<file path="src/rtl/mips_hazard_pkg.sv">
// Shared definitions for the hazard/forwarding control block.
//   FWD_*          : operand-select codes driven to the EX-stage forwarding muxes
//   stage_entry_t  : one shadow-pipeline slot {valid, dst, reg_write, mem_read}
//   STAGE_W        : packed width of one slot (used for the debug view)
package mips_hazard_pkg;

  localparam logic [1:0] FWD_REGFILE = 2'b00;
  localparam logic [1:0] FWD_WB      = 2'b01;
  localparam logic [1:0] FWD_MEM     = 2'b10;

  localparam int DST_W = 5;

  typedef struct packed {
    logic             valid;
    logic [DST_W-1:0] dst;
    logic             reg_write;
    logic             mem_read;
  } stage_entry_t;

  localparam int STAGE_W = $bits(stage_entry_t);

endpackage

</file>
<file path="src/rtl/mdu_busy_counter.sv">
// Busy tracker for the multiply/divide unit.
//   clk, rst_n : clock, asynchronous active-low reset
//   load       : a mult/div start was accepted this cycle
//   busy       : HI/LO are not yet valid for a reader in ID
// The cycle in which the start is accepted is the first of the LATENCY busy
// cycles, so the counter loads LATENCY-1 and busy covers the remaining ones.
// A mflo directly behind a mult therefore waits LATENCY-1 cycles in ID.
// LATENCY is limited to 1..15 (4-bit counter).
module mdu_busy_counter #(
  parameter int LATENCY = 4
) (
  input  logic clk,
  input  logic rst_n,
  input  logic load,
  output logic busy
);

  localparam int CNT_W = 4;

  logic [CNT_W-1:0] cnt_q;
  logic [CNT_W-1:0] cnt_d;

  always_comb begin
    cnt_d = cnt_q;
    if (load) begin
      cnt_d = CNT_W'(LATENCY - 1);
    end else if (cnt_q != '0) begin
      cnt_d = cnt_q - CNT_W'(1);
    end
  end

  always_ff @(posedge clk or negedge rst_n) begin
    if (!rst_n) begin
      cnt_q <= '0;
    end else begin
      cnt_q <= cnt_d;
    end
  end

  assign busy = (cnt_q != '0);

endmodule

</file>
<file path="src/rtl/hazard_forward_ctrl.sv">
// Hazard detection and forwarding control for a 5-stage MIPS pipeline.
// Sits beside the ID/EX register and keeps its own shadow copy of the
// {valid, dst, reg_write, mem_read} of the instructions in EX, MEM and WB.
//
// Ports
//   clk, rst_n          clock, asynchronous active-low reset
//   id_valid            ID holds a real instruction
//   id_rs, id_rt        source registers of the ID instruction
//   id_dst              destination of the ID instruction
//   id_reg_write        ID instruction writes the regfile
//   id_mem_read         ID instruction is a load
//   id_mdu_start        ID instruction starts mult/div
//   id_uses_hilo        ID instruction reads HI/LO
//   flush_id            kill the ID instruction (taken branch/jump)
//   fwd_a_sel/fwd_b_sel registered EX mux selects: 00 regfile, 01 WB, 10 MEM
//   stall_if/stall_id   hold PC / IF-ID register
//   bubble_ex           load a NOP into ID/EX
//   dbg_shadow          {WB, MEM, EX} shadow slots; a bubble is an all-zero slot
//
// Optional feature, macro HAZARD_BRANCH_FWD_EN: adds id_is_branch input and
// fwd_br_a/fwd_br_b outputs for branch comparison in ID.
//
// All stall outputs are one combinational signal, re-evaluated every cycle;
// flush_id always wins over a stall.
module hazard_forward_ctrl
  import mips_hazard_pkg::*;
#(
  parameter int REG_AW      = 5,
  parameter int MDU_LATENCY = 4
) (
  input  logic              clk,
  input  logic              rst_n,
  input  logic              id_valid,
  input  logic [REG_AW-1:0] id_rs,
  input  logic [REG_AW-1:0] id_rt,
  input  logic [REG_AW-1:0] id_dst,
  input  logic              id_reg_write,
  input  logic              id_mem_read,
  input  logic              id_mdu_start,
  input  logic              id_uses_hilo,
  input  logic              flush_id,
`ifdef HAZARD_BRANCH_FWD_EN
  input  logic              id_is_branch,
  output logic              fwd_br_a,
  output logic              fwd_br_b,
`endif
  output logic [1:0]        fwd_a_sel,
  output logic [1:0]        fwd_b_sel,
  output logic              stall_if,
  output logic              stall_id,
  output logic              bubble_ex,
  output logic [3*STAGE_W-1:0] dbg_shadow
);

  stage_entry_t ex_q, ex_d, mem_q, mem_d, wb_q, wb_d;
  logic [1:0]   fwd_a_q, fwd_a_d, fwd_b_q, fwd_b_d;
  logic         lu, mdu, br_hz, stall, accept, mdu_load, mdu_busy;

  // A stage produces r when it is a live register write to a non-zero r.
  function automatic logic match_f(input stage_entry_t s, input logic [REG_AW-1:0] r);
    return s.valid && s.reg_write && (s.dst == r) && (r != '0);
  endfunction

  // The younger producer (EX now, MEM when the consumer is in EX) wins.
  function automatic logic [1:0] sel_f(input stage_entry_t ex_e, input stage_entry_t mem_e,
                                       input logic [REG_AW-1:0] r);
    logic [1:0] s;
    s = FWD_REGFILE;
    if (match_f(ex_e, r)) begin
      s = FWD_MEM;
    end else if (match_f(mem_e, r)) begin
      s = FWD_WB;
    end
    return s;
  endfunction

  always_comb begin
    lu = id_valid && ex_q.valid && ex_q.mem_read && ex_q.reg_write && (ex_q.dst != '0) &&
         ((ex_q.dst == id_rs) || (ex_q.dst == id_rt));
    mdu = id_valid && mdu_busy && (id_uses_hilo || id_mdu_start);
`ifdef HAZARD_BRANCH_FWD_EN
    // Branch compares in ID: an EX producer is too young to forward, and a
    // load in MEM has no data yet.
    br_hz = id_valid && id_is_branch &&
            (match_f(ex_q, id_rs) || match_f(ex_q, id_rt) ||
             (mem_q.mem_read && (match_f(mem_q, id_rs) || match_f(mem_q, id_rt))));
`else
    br_hz = 1'b0;
`endif
    stall    = (lu || mdu || br_hz) && !flush_id;
    accept   = id_valid && !flush_id && !stall;
    mdu_load = accept && id_mdu_start;

    ex_d = '0;
    if (accept) begin
      ex_d.valid     = 1'b1;
      ex_d.dst       = id_dst;
      ex_d.reg_write = id_reg_write;
      ex_d.mem_read  = id_mem_read;
    end
    mem_d = ex_q;
    wb_d  = mem_q;

    fwd_a_d = FWD_REGFILE;
    fwd_b_d = FWD_REGFILE;
    if (accept) begin
      fwd_a_d = sel_f(ex_q, mem_q, id_rs);
      fwd_b_d = sel_f(ex_q, mem_q, id_rt);
    end
  end

  always_ff @(posedge clk or negedge rst_n) begin
    if (!rst_n) begin
      ex_q    <= '0;
      mem_q   <= '0;
      wb_q    <= '0;
      fwd_a_q <= FWD_REGFILE;
      fwd_b_q <= FWD_REGFILE;
    end else begin
      ex_q    <= ex_d;
      mem_q   <= mem_d;
      wb_q    <= wb_d;
      fwd_a_q <= fwd_a_d;
      fwd_b_q <= fwd_b_d;
    end
  end

  mdu_busy_counter #(
    .LATENCY(MDU_LATENCY)
  ) u_mdu_busy (
    .clk  (clk),
    .rst_n(rst_n),
    .load (mdu_load),
    .busy (mdu_busy)
  );

`ifdef HAZARD_BRANCH_FWD_EN
  assign fwd_br_a = match_f(mem_q, id_rs);
  assign fwd_br_b = match_f(mem_q, id_rt);
`endif

  assign fwd_a_sel  = fwd_a_q;
  assign fwd_b_sel  = fwd_b_q;
  assign stall_if   = stall;
  assign stall_id   = stall;
  assign bubble_ex  = stall;
  assign dbg_shadow = {wb_q, mem_q, ex_q};

endmodule

</file>
<file path="config.mk">
export PLATFORM = ihp-sg13g2
export DESIGN_NAME = hazard_forward_ctrl
export DESIGN_NICKNAME = d
export VERILOG_FILES = /design/src/rtl/mips_hazard_pkg.sv /design/src/rtl/mdu_busy_counter.sv /design/src/rtl/hazard_forward_ctrl.sv
export SDC_FILE = /design/constraint.sdc
export NUM_CORES = 1
export LEC_CHECK = 0
export BUFFER_PORTS_ARGS = -buffer_cell sg13g2_buf_2
export CAP_MARGIN = 15
export CORE_MARGIN = 25
export CORE_UTILIZATION = 49
export CTS_CLUSTER_DIAMETER = 150
export DETAILED_ROUTE_END_ITERATION = 12
export PLACE_DENSITY = 0.8
export SETUP_SLACK_MARGIN = 0.05
export SLEW_MARGIN = 20
export SYNTH_ARGS = -nofsm -noshare
export SYNTH_HDL_FRONTEND = slang
export SYNTH_SLANG_ARGS = --single-unit
</file>
<file path="constraint.sdc">
create_clock -name clk -period 1.1 [get_ports clk]
set_clock_uncertainty 0.05 [all_clocks]
set_input_delay 0.22 -clock clk [delete_from_list [all_inputs] [get_ports clk]]
set_output_delay 0.22 -clock clk [all_outputs]
set_load 0.05 [all_outputs]
</file>
### Yosys cells after proc, flatten, opt, wreduce, memory -nomap -nowiden

Index checks and enable logic that the tools add are counted.

| operators by class | value |
|---|---|
| eq/ne operators | 4 |
| reduce and logical (&&, ||, !) cells | 31 |
| multiplexer cells | 9 |
| $add $sub $neg | 1 |

Operators by type and width:

| operator | number |
|---|---|
| $logic_and A1 B1 Y1 | 21 |
| $eq A5 B5 Y1 | 4 |
| $reduce_bool A5 Y1 | 3 |
| $mux W2 | 4 |
| $mux W4 | 2 |
| $mux W8 | 1 |
| $reduce_bool A4 Y1 | 1 |
| $sub A4 B1 Y4 const B | 1 |
| $logic_or A1 B1 Y1 | 3 |
| $logic_not A1 Y1 | 2 |
| $mux W1 | 2 |
| $reduce_bool A2 Y1 | 1 |

| storage, ports and cells | value |
|---|---|
| flip-flop bits (word level) | 32 |
| input bits | 23 |
| output and inout bits | 31 |
| word-level logic and storage cells | 60 |

### Logic depth before layout (Yosys ltp)

Gate-level depths: netlist (run 1).

| logic depth | value |
|---|---|
| depth after elaboration | 11 |
| depth in mapped cells | 6 |
| gate-level depth less buffers | 5 |

### By module

Synthesis (run 1) repeated with hierarchy kept, for this count alone.

| unflattened totals | value |
|---|---|
| cells, all modules | 119 |
| area total of the unflattened synthesis | 2480.2 µm² |

Modules (own cells, without submodules):

| module | instances | sequential area each (µm²) | cells each | area each (µm²) |
|---|---|---|---|---|
| hazard_forward_ctrl | 1 | 1371.7 | 101 | 2157.3 |
| mdu_busy_counter | 1 | 196.0 | 18 | 323.0 |

### Least setup slack after synthesis (run 1)

No wires, ideal clock.

| timing | value |
|---|---|
| kind | register to output |
| start point | reg ex_q, in the netlist dbg_shadow[4] |
| end point | out stall_id |
| required time | 0.830 ns |
| arrival | 1.363 ns |
| buffers on the path | 1 |
| stages on the path, launching flop included | 7 |
| slack | -0.533 ns |
| cells stage by stage | dfrbpq_1 -> nor4_1 -> nand2b_1 -> nand4_1 -> o21ai_1 -> and2_1 -> buf_1 |

| on the way | value |
|---|---|
| longest elaborated chain between the ends | 5 |
| elaborated cells between the ends (all ways) | 8 |
| classes of those cells | 2 x eq/ne; 6 x reduce/logical |

Ends and longest elaborated chain:

| element | line | RTL |
|---|---|---|
| start, declared | hazard_forward_ctrl.sv:55 | `stage_entry_t ex_q, ex_d, mem_q, mem_d, wb_q, wb_d;` |
| start signal, assigned | hazard_forward_ctrl.sv:114 | `ex_q <= '0;` |
| start signal, assigned | hazard_forward_ctrl.sv:120 | `ex_q <= ex_d;` |
| $eq A5 B5 Y1 / $reduce_bool A5 Y1 (equally long branches) | hazard_forward_ctrl.sv:79, hazard_forward_ctrl.sv:78 |  |
| $logic_or A1 B1 Y1 / $logic_and A1 B1 Y1 (equally long branches) | hazard_forward_ctrl.sv:79, hazard_forward_ctrl.sv:78 |  |
| $logic_and A1 B1 Y1 (*) | hazard_forward_ctrl.sv:78 | `lu = id_valid && ex_q.valid && ex_q.mem_read && ex_q.reg_write && (ex_q.dst != '0) &&` |
| $logic_or A1 B1 Y1 (*) | hazard_forward_ctrl.sv:90 | `stall = (lu \|\| mdu \|\| br_hz) && !flush_id;` |
| $logic_and A1 B1 Y1 (*) | hazard_forward_ctrl.sv:90 |  |
| end, declared | hazard_forward_ctrl.sv:50 | `output logic stall_id,` |

Mark *: on every way between the ends. The rest lies on a longest branch, timed or not.

### Worst setup path after layout (run 1)

| timing | value |
|---|---|
| start point | reg ex_q, in the netlist dbg_shadow[3] |
| end point | out bubble_ex |

| on the way | value |
|---|---|
| longest elaborated chain between the ends | 5 |
| elaborated cells between the ends (all ways) | 8 |
| classes of those cells | 2 x eq/ne; 6 x reduce/logical |

Ends and longest elaborated chain:

| element | line | RTL |
|---|---|---|
| $eq A5 B5 Y1 / $reduce_bool A5 Y1 (equally long branches) | hazard_forward_ctrl.sv:79, hazard_forward_ctrl.sv:78 |  |
| $logic_or A1 B1 Y1 / $logic_and A1 B1 Y1 (equally long branches) | hazard_forward_ctrl.sv:79, hazard_forward_ctrl.sv:78 |  |
| $logic_and A1 B1 Y1 (*) | hazard_forward_ctrl.sv:78 |  |
| $logic_or A1 B1 Y1 (*) | hazard_forward_ctrl.sv:90 |  |
| $logic_and A1 B1 Y1 (*) | hazard_forward_ctrl.sv:90 |  |
| end, declared | hazard_forward_ctrl.sv:51 | `output logic bubble_ex,` |

Marks and branches as above.

==> flow_summary_export.csv, run 1 <==
group,metric,value,unit
status,outcome,"finished with violations",
status,violations,"negative setup slack",
synthesis,synth.net_count,138,
clock_tree,ctsLongestPathBuffers,2,
synthesis,yosysUniqueCellTypes,21,
clock_tree,cts-root-buf,"buf_4",
critical_path,cp_max_fo,5,
power,power_density,863,nW/um^2
critical_path,path_cells,"xor2_1 -> nor2_1 -> a22oi_1 -> o21ai_1 -> and2_2 -> buf_8",
synthesis,netlist_area,2440,um^2
detailed_routing,drt_iter0_markers,62,
synthesis,yosys.area.top_type,"dfrbpq_1",
floorplanning,core_region_area,4770,um^2
sta,slew_violations,0,
final_layout,drive_above_1_share,41.6,%
final_layout,diodes,0,
floorplanning,die_h,121,um
clock_tree,clk_latency,220,ps
final_layout,seq_area,1580,um^2
sta,period_needed,1520,ps
sta,tightest_slew,241,ps
place,port_buffers,53,
critical_path,slowest_stage,"dfrbpq_2",
final_layout,finalInstanceArea,3590,um^2
detailed_routing,wl,6550,um
clock_tree,clock_sink_count,32,
final_layout,nFillCells,187,
critical_path,crit_buf_inv,1,
clock_tree,cts-htree-levels,3,
floorplanning,num_io_pins,54,
detailed_routing,vias,1285,
clock_tree,clkTransAtPathRegs,40,ps
synthesis,ys_ff_latch,32,
final_layout,multiInputGateArea,882,um^2
sta,relSlewSlack,90.4,%
run,drv_cap,0,
floorplanning,die_w,121,um
detailed_routing,wl_per_cell,29.6,um
critical_path,crit_required,830,ps
place,dp_hpwl,4460,um
final_layout,instances_no_fill,221,
final_layout,nets,239,
detailed_routing,via_per_inst,5.81,
critical_path,end_kind,"primary output",
floorplanning,die_area,14500,um^2
clock_tree,cts_tree,"built",
synthesis,synth_top_cell_area_share,64.3,%
grt,grt_pass1_vias,1176,
clock_tree,cts_hold_buf,0,
hold_path,min_path_type,"in2reg",
power,peakVddDrop,0.00553,V
detailed_routing,ant_nets,0,
floorplanning,placementRows,18,
synthesis,yosysSeqAreaShare,64.3,%
critical_path,path_delay_family,"simple AND/OR/NAND/NOR gates",
synthesis,yosysWarnings,1,
place,gp_congestion,0.523,
sta,fmax,657,MHz
synthesis,synth_area_leaders,"dfrbpq_1, xor2_1, nor2_1, nor3_1, nand4_1",
sta,rsz0062_at_grt,"true",
sta,hold_viol,0,
sta,layout_setup_ws,-422,ps
critical_path,worstPathArrival,1250,ps
place,dp_cells,199,
grt,grtUsageTotal,5.85,%
grt,grt_start_max_net_pins,9,
floorplanning,start_util,51.1,%
sta,min_period_over_period,138,%
sta,drv_fanout,0,
clock_tree,numCtsBuffers,9,
grt,grt_pass1_wl,8520,um
final_layout,area_growth_syn_to_layout,47.3,%
grt,antenna_found_initial,0,
sta,setup-violations-final,16,
critical_path,slowest_delay,220,ps
grt,globalRouteOverflowTotal,0,
critical_path,worstSetupPathType,"reg2out",
critical_path,startpoint_type,"flop",
detailed_routing,drt-pass1-iter-count,4,
detailed_routing,drcViolationCount,0,
place,place_ws,-195,ps
place,post_dp_cell_area,3200,um^2
floorplanning,nWellTaps,0,
power,p_leak,105,nW
synthesis,syn_inst,115,
synthesis,synth.avg_cell_area,21.2,um^2
metal layers:
metal	vias to the layer above	GRT usage, %	wire length [um]
Metal1	629	-	-
Metal2	589	17.6	3820
Metal3	65	6.51	2240
Metal4	2	0.825	486
Metal5	-	0	3
layout make-up:
cell class / instances / share of cell area, %
flip-flops and latches: 32 / 43.9
inverters: 8 / 1.36
repair buffers: 93 / 25.2
clock buffers: 16 / 5.05
multi-input cells: 72 / 24.5
cells by family (layout without fill, tap and decap cells):
kind of cell	count (synthesis)	in the layout	synth area share [%]
AO/OA/AOI/OAI	9	9	3.42
XOR/XNOR	21	21	12.5
flip-flops	32	32	64.3
buffers and inverters	11	117	2.98
AND/OR/NAND/NOR	42	42	16.8
final timing paths:
| check | from | end | slack, ps | depth (start not counted) |
|---|---|---|---|---|
| max in group asynchronous | rst_n | u_mdu_busy.cnt_q[3] | 490 | 2 |
| worst min register to register | dbg_shadow[8] | dbg_shadow[16] | 170 | 0 |
| min in group asynchronous | rst_n | dbg_shadow[6] | 200 | 1 |
| worst min-delay path | id_dst[4] | dbg_shadow[6] | 100 | 3 |
| worst max-delay path | dbg_shadow[3] | bubble_ex | -420 | 6 |
| worst max register to register | dbg_shadow[2] | dbg_shadow[2] | -140 | 9 |
metrics by stage:
stage                     power (mW)  utilization [%]  hold WS (ps)  setup TNS (ps)
after floorplan                 2.16                -           216            -638
after global placement          2.34             67.2           145           -1340
after detailed placement        2.37             67.2           146           -1600
after CTS                       3.05             72.3          94.9           -1190
after global routing            3.22             75.3          83.7           -3410
final                           3.10             75.3          99.9           -2560
power by group:
| part | switching, mW | internal [mW] |
|---|---|---|
| Sequential | 0.0496 | 1.73 |
| Clock | 0.293 | 0.370 |
| Combinational | 0.404 | 0.252 |
| Total | 0.747 | 2.35 |
what timing repair did:
item | in CTS | in global routing
cloned | 0 | 0
setup buffers | 3 | 6
gates resized for setup | 7 | 16
setup endpoints to repair | 14 | 18
pin swaps | 13 | 9
Yosys cell counts, drive strengths merged:
master / number
a21oi: 2
a22oi: 1
and2: 2
and4: 1
buf: 3
dfrbpq: 32
inv: 8
nand2: 1
nand2b: 2
nand3b: 1
nand4: 5
nor2: 11
nor2b: 3
nor3: 10
nor4: 4
o21ai: 6
or4: 2
xnor2: 2
xor2: 19
layout by cell type (no fill, tap or decap):
master	synthesis	routed
buf_2	0	50
buf_1	2	41
dfrbpq_1	32	27
xor2_1	19	19
buf_4	1	10
nor2_2	0	8
buf_8	0	8
nor3_2	2	7
inv_1	8	7
o21ai_1	6	6
nand4_1	5	5
dfrbpq_2	0	5
nor2_1	11	3
nor2b_1	3	3
nor4_1	4	3
nor3_1	8	3
nand2b_1	2	2
or4_1	2	2
xnor2_1	2	2
nor4_2	0	1
a22oi_1	1	1
and2_1	2	1
inv_4	0	1
nand3b_1	1	1
a21oi_2	0	1
and2_2	0	1
and4_1	1	1
nand2_1	1	1
a21oi_1	2	1
registers in the layout, summed over array words and instances, names as in the netlist:
signal / count
u_mdu_busy.cnt_q: 4
fwd_b_sel: 2
fwd_a_sel: 2
dbg_shadow: 24
worst reg2reg max path, delay by kind of cell, from the launching register on:
family	cells	stage delay [ps]
AO/OA/AOI/OAI	1	140
flip-flops	1	210
buffers and inverters	4	430
AND/OR/NAND/NOR	4	300
Power figures use the tool's default switching activity.
==> run 2: changes to the inputs <==
clock period = 1.4 ns   (was 1.1 ns; I/O delays follow)
==> run 2 against run 1 <==
- the run still ends with negative setup slack unresolved
- core utilization decreased by 6.9 points
- register-to-register slack improved by 370 ps
- highest routed layer is now Metal4
- critical endpoint is now stall_if
- critical path type unchanged
- flip-flop and latch count unchanged
==> flow_summary_export.csv, run 2 (synthesis results as in run 1) <==
group,metric,value,unit
status,outcome,"finished with violations",
status,violations,"negative setup slack",
sta,layout_setup_ws,-96.4,ps
critical_path,end_kind,"primary output",
sta,tightest_slew,224,ps
critical_path,startpoint_type,"flop",
final_layout,finalInstanceArea,3260,um^2
floorplanning,placementRows,18,
floorplanning,die_area,14500,um^2
detailed_routing,wl_metal4,141,um
power,p_leak,117,nW
clock_tree,cts-htree-levels,3,
grt,grt_pass1_vias,1074,
floorplanning,nWellTaps,0,
place,dp_hpwl,4230,um
place,gp_congestion,0.519,
clock_tree,numCtsBuffers,9,
detailed_routing,drcViolationCount,0,
critical_path,crit_required,1070,ps
clock_tree,ctsLongestPathBuffers,2,
hold_path,whs_path_depth,3,
final_layout,largest_reg_flops,24,
floorplanning,die_h,121,um
sta,period_needed,1500,ps
clock_tree,clk_latency,220,ps
critical_path,cp_max_fo,5,
critical_path,worstPathArrival,1170,ps
power,power_density,713,nW/um^2
run,drv_cap,0,
critical_path,slowest_delay,210,ps
grt,antenna_found_initial,0,
grt,globalRouteOverflowTotal,0,
power,peakVddDrop,0.00644,V
sta,hold_viol,0,
grt,grtUsageTotal,5.15,%
final_layout,diodes,0,
critical_path,worstSetupPathType,"reg2out",
final_layout,drive_above_1_share,36.4,%
detailed_routing,ant_nets,0,
critical_path,crit_buf_inv,1,
hold_path,min_path_type,"in2reg",
grt,grt_pass1_wl,7630,um
detailed_routing,vias,1054,
sta,slew_violations,0,
detailed_routing,metal3_length,1820,um
grt,grt_start_max_net_pins,9,
detailed_routing,drt_iter0_markers,67,
detailed_routing,wl,5140,um
clock_tree,clkTransAtPathRegs,40,ps
clock_tree,cts-root-buf,"buf_4",
sta,drv_fanout,0,
sta,rsz0062_at_grt,"true",
floorplanning,core_region_area,4770,um^2
detailed_routing,drt-pass1-iter-count,4,
place,post_dp_cell_area,3030,um^2
final_layout,nets,216,
clock_tree,cts_tree,"built",
place,port_buffers,53,
floorplanning,die_w,121,um
critical_path,path_cells,"xor2_1 -> nor3_2 -> a22oi_1 -> o21ai_1 -> and2_2 -> buf_8",
sta,fmax,668,MHz
detailed_routing,wl_per_cell,26.0,um
detailed_routing,wl_metal2,3180,um
critical_path,cp_num_cells,6,
clock_tree,clock_sink_count,32,
sta,min_period_over_period,107,%
critical_path,slowest_stage,"dfrbpq_2",
floorplanning,num_io_pins,54,
critical_path,path_delay_family,"simple AND/OR/NAND/NOR gates",
power,finalPower,2.33,mW
final_layout,area_growth_syn_to_layout,33.9,%
floorplanning,start_util,51.1,%
final_layout,mostFrequentLayoutCells,"buf_2, dfrbpq_1, buf_1, xor2_1, nor2_1",
sta,relSlewSlack,91.1,%
final_layout,final_common_cell,"buf_2",
critical_path,rr_worst_depth,7,
detailed_routing,via_per_inst,5.32,
sta,setup-violations-final,3,
[run 2: path summary, 6_finish.rpt]
path	slack, ps	to	start
max	-100	stall_if	dbg_shadow[4]
min	160	dbg_shadow[1]	id_reg_write
max reg2reg	230	dbg_shadow[4]	dbg_shadow[4]
min reg2reg	160	dbg_shadow[16]	dbg_shadow[8]
max in group asynchronous	790	u_mdu_busy.cnt_q[0]	rst_n
min in group asynchronous	220	dbg_shadow[19]	rst_n
[run 2: per-layer routing]
| metal | vias to the layer above | share of wire [%] | track usage [%] |
|---|---|---|---|
| Metal5 | - | 0 | 0 |
| Metal4 | 0 | 2.7 | 0 |
| Metal3 | 14 | 35 | 6.46 |
| Metal2 | 466 | 62 | 15.2 |
| Metal1 | 574 | - | - |
[run 2: final cells by class]
class / instances / area, um^2
Timing Repair Buffer: 70 / 648
Multi-Input combinational cell: 72 / 815
Inverter: 8 / 43.5
Sequential cell: 32 / 1580
Fill cell: 222 / 1500
Clock buffer: 16 / 181
[run 2: what timing repair did]
item,in CTS,in global routing
endpoints found under the hold margin,0,0
setup endpoints to repair,3,3
hold buffers,0,0
setup buffers,1,0
cloned,0,0
pin swaps,4,1
gates resized for setup,6,1
[run 2: through the flow]
step,worst slack (ps),std cells,utilization [%],TNS (ps),hold slack (ps)
final,-96.4,198,68.5,-289,155
after detailed placement,-14.7,181,63.5,-42.9,149
after global placement,10.6,181,63.5,0,145
after floorplan,-17.4,115,-,-34.9,216
after CTS,-96.3,198,68.4,-288,147
after global routing,-137,198,68.5,-409,141
[run 2: worst reg2reg max path: stages, from the launching register on]
cell and delay, ps:
dfrbpq_2 210, xor2_1 110, nor3_2 130, a22oi_1 130, buf_1 110, o21ai_1 90
buf_1 170, nor2_1 50
[run 2: power breakdown]
group / total [mW] / switching (mW) / internal [mW]
clock: 0.506 / 0.215 / 0.291
combinational: 0.402 / 0.248 / 0.154
sequential: 1.42 / 0.0578 / 1.36
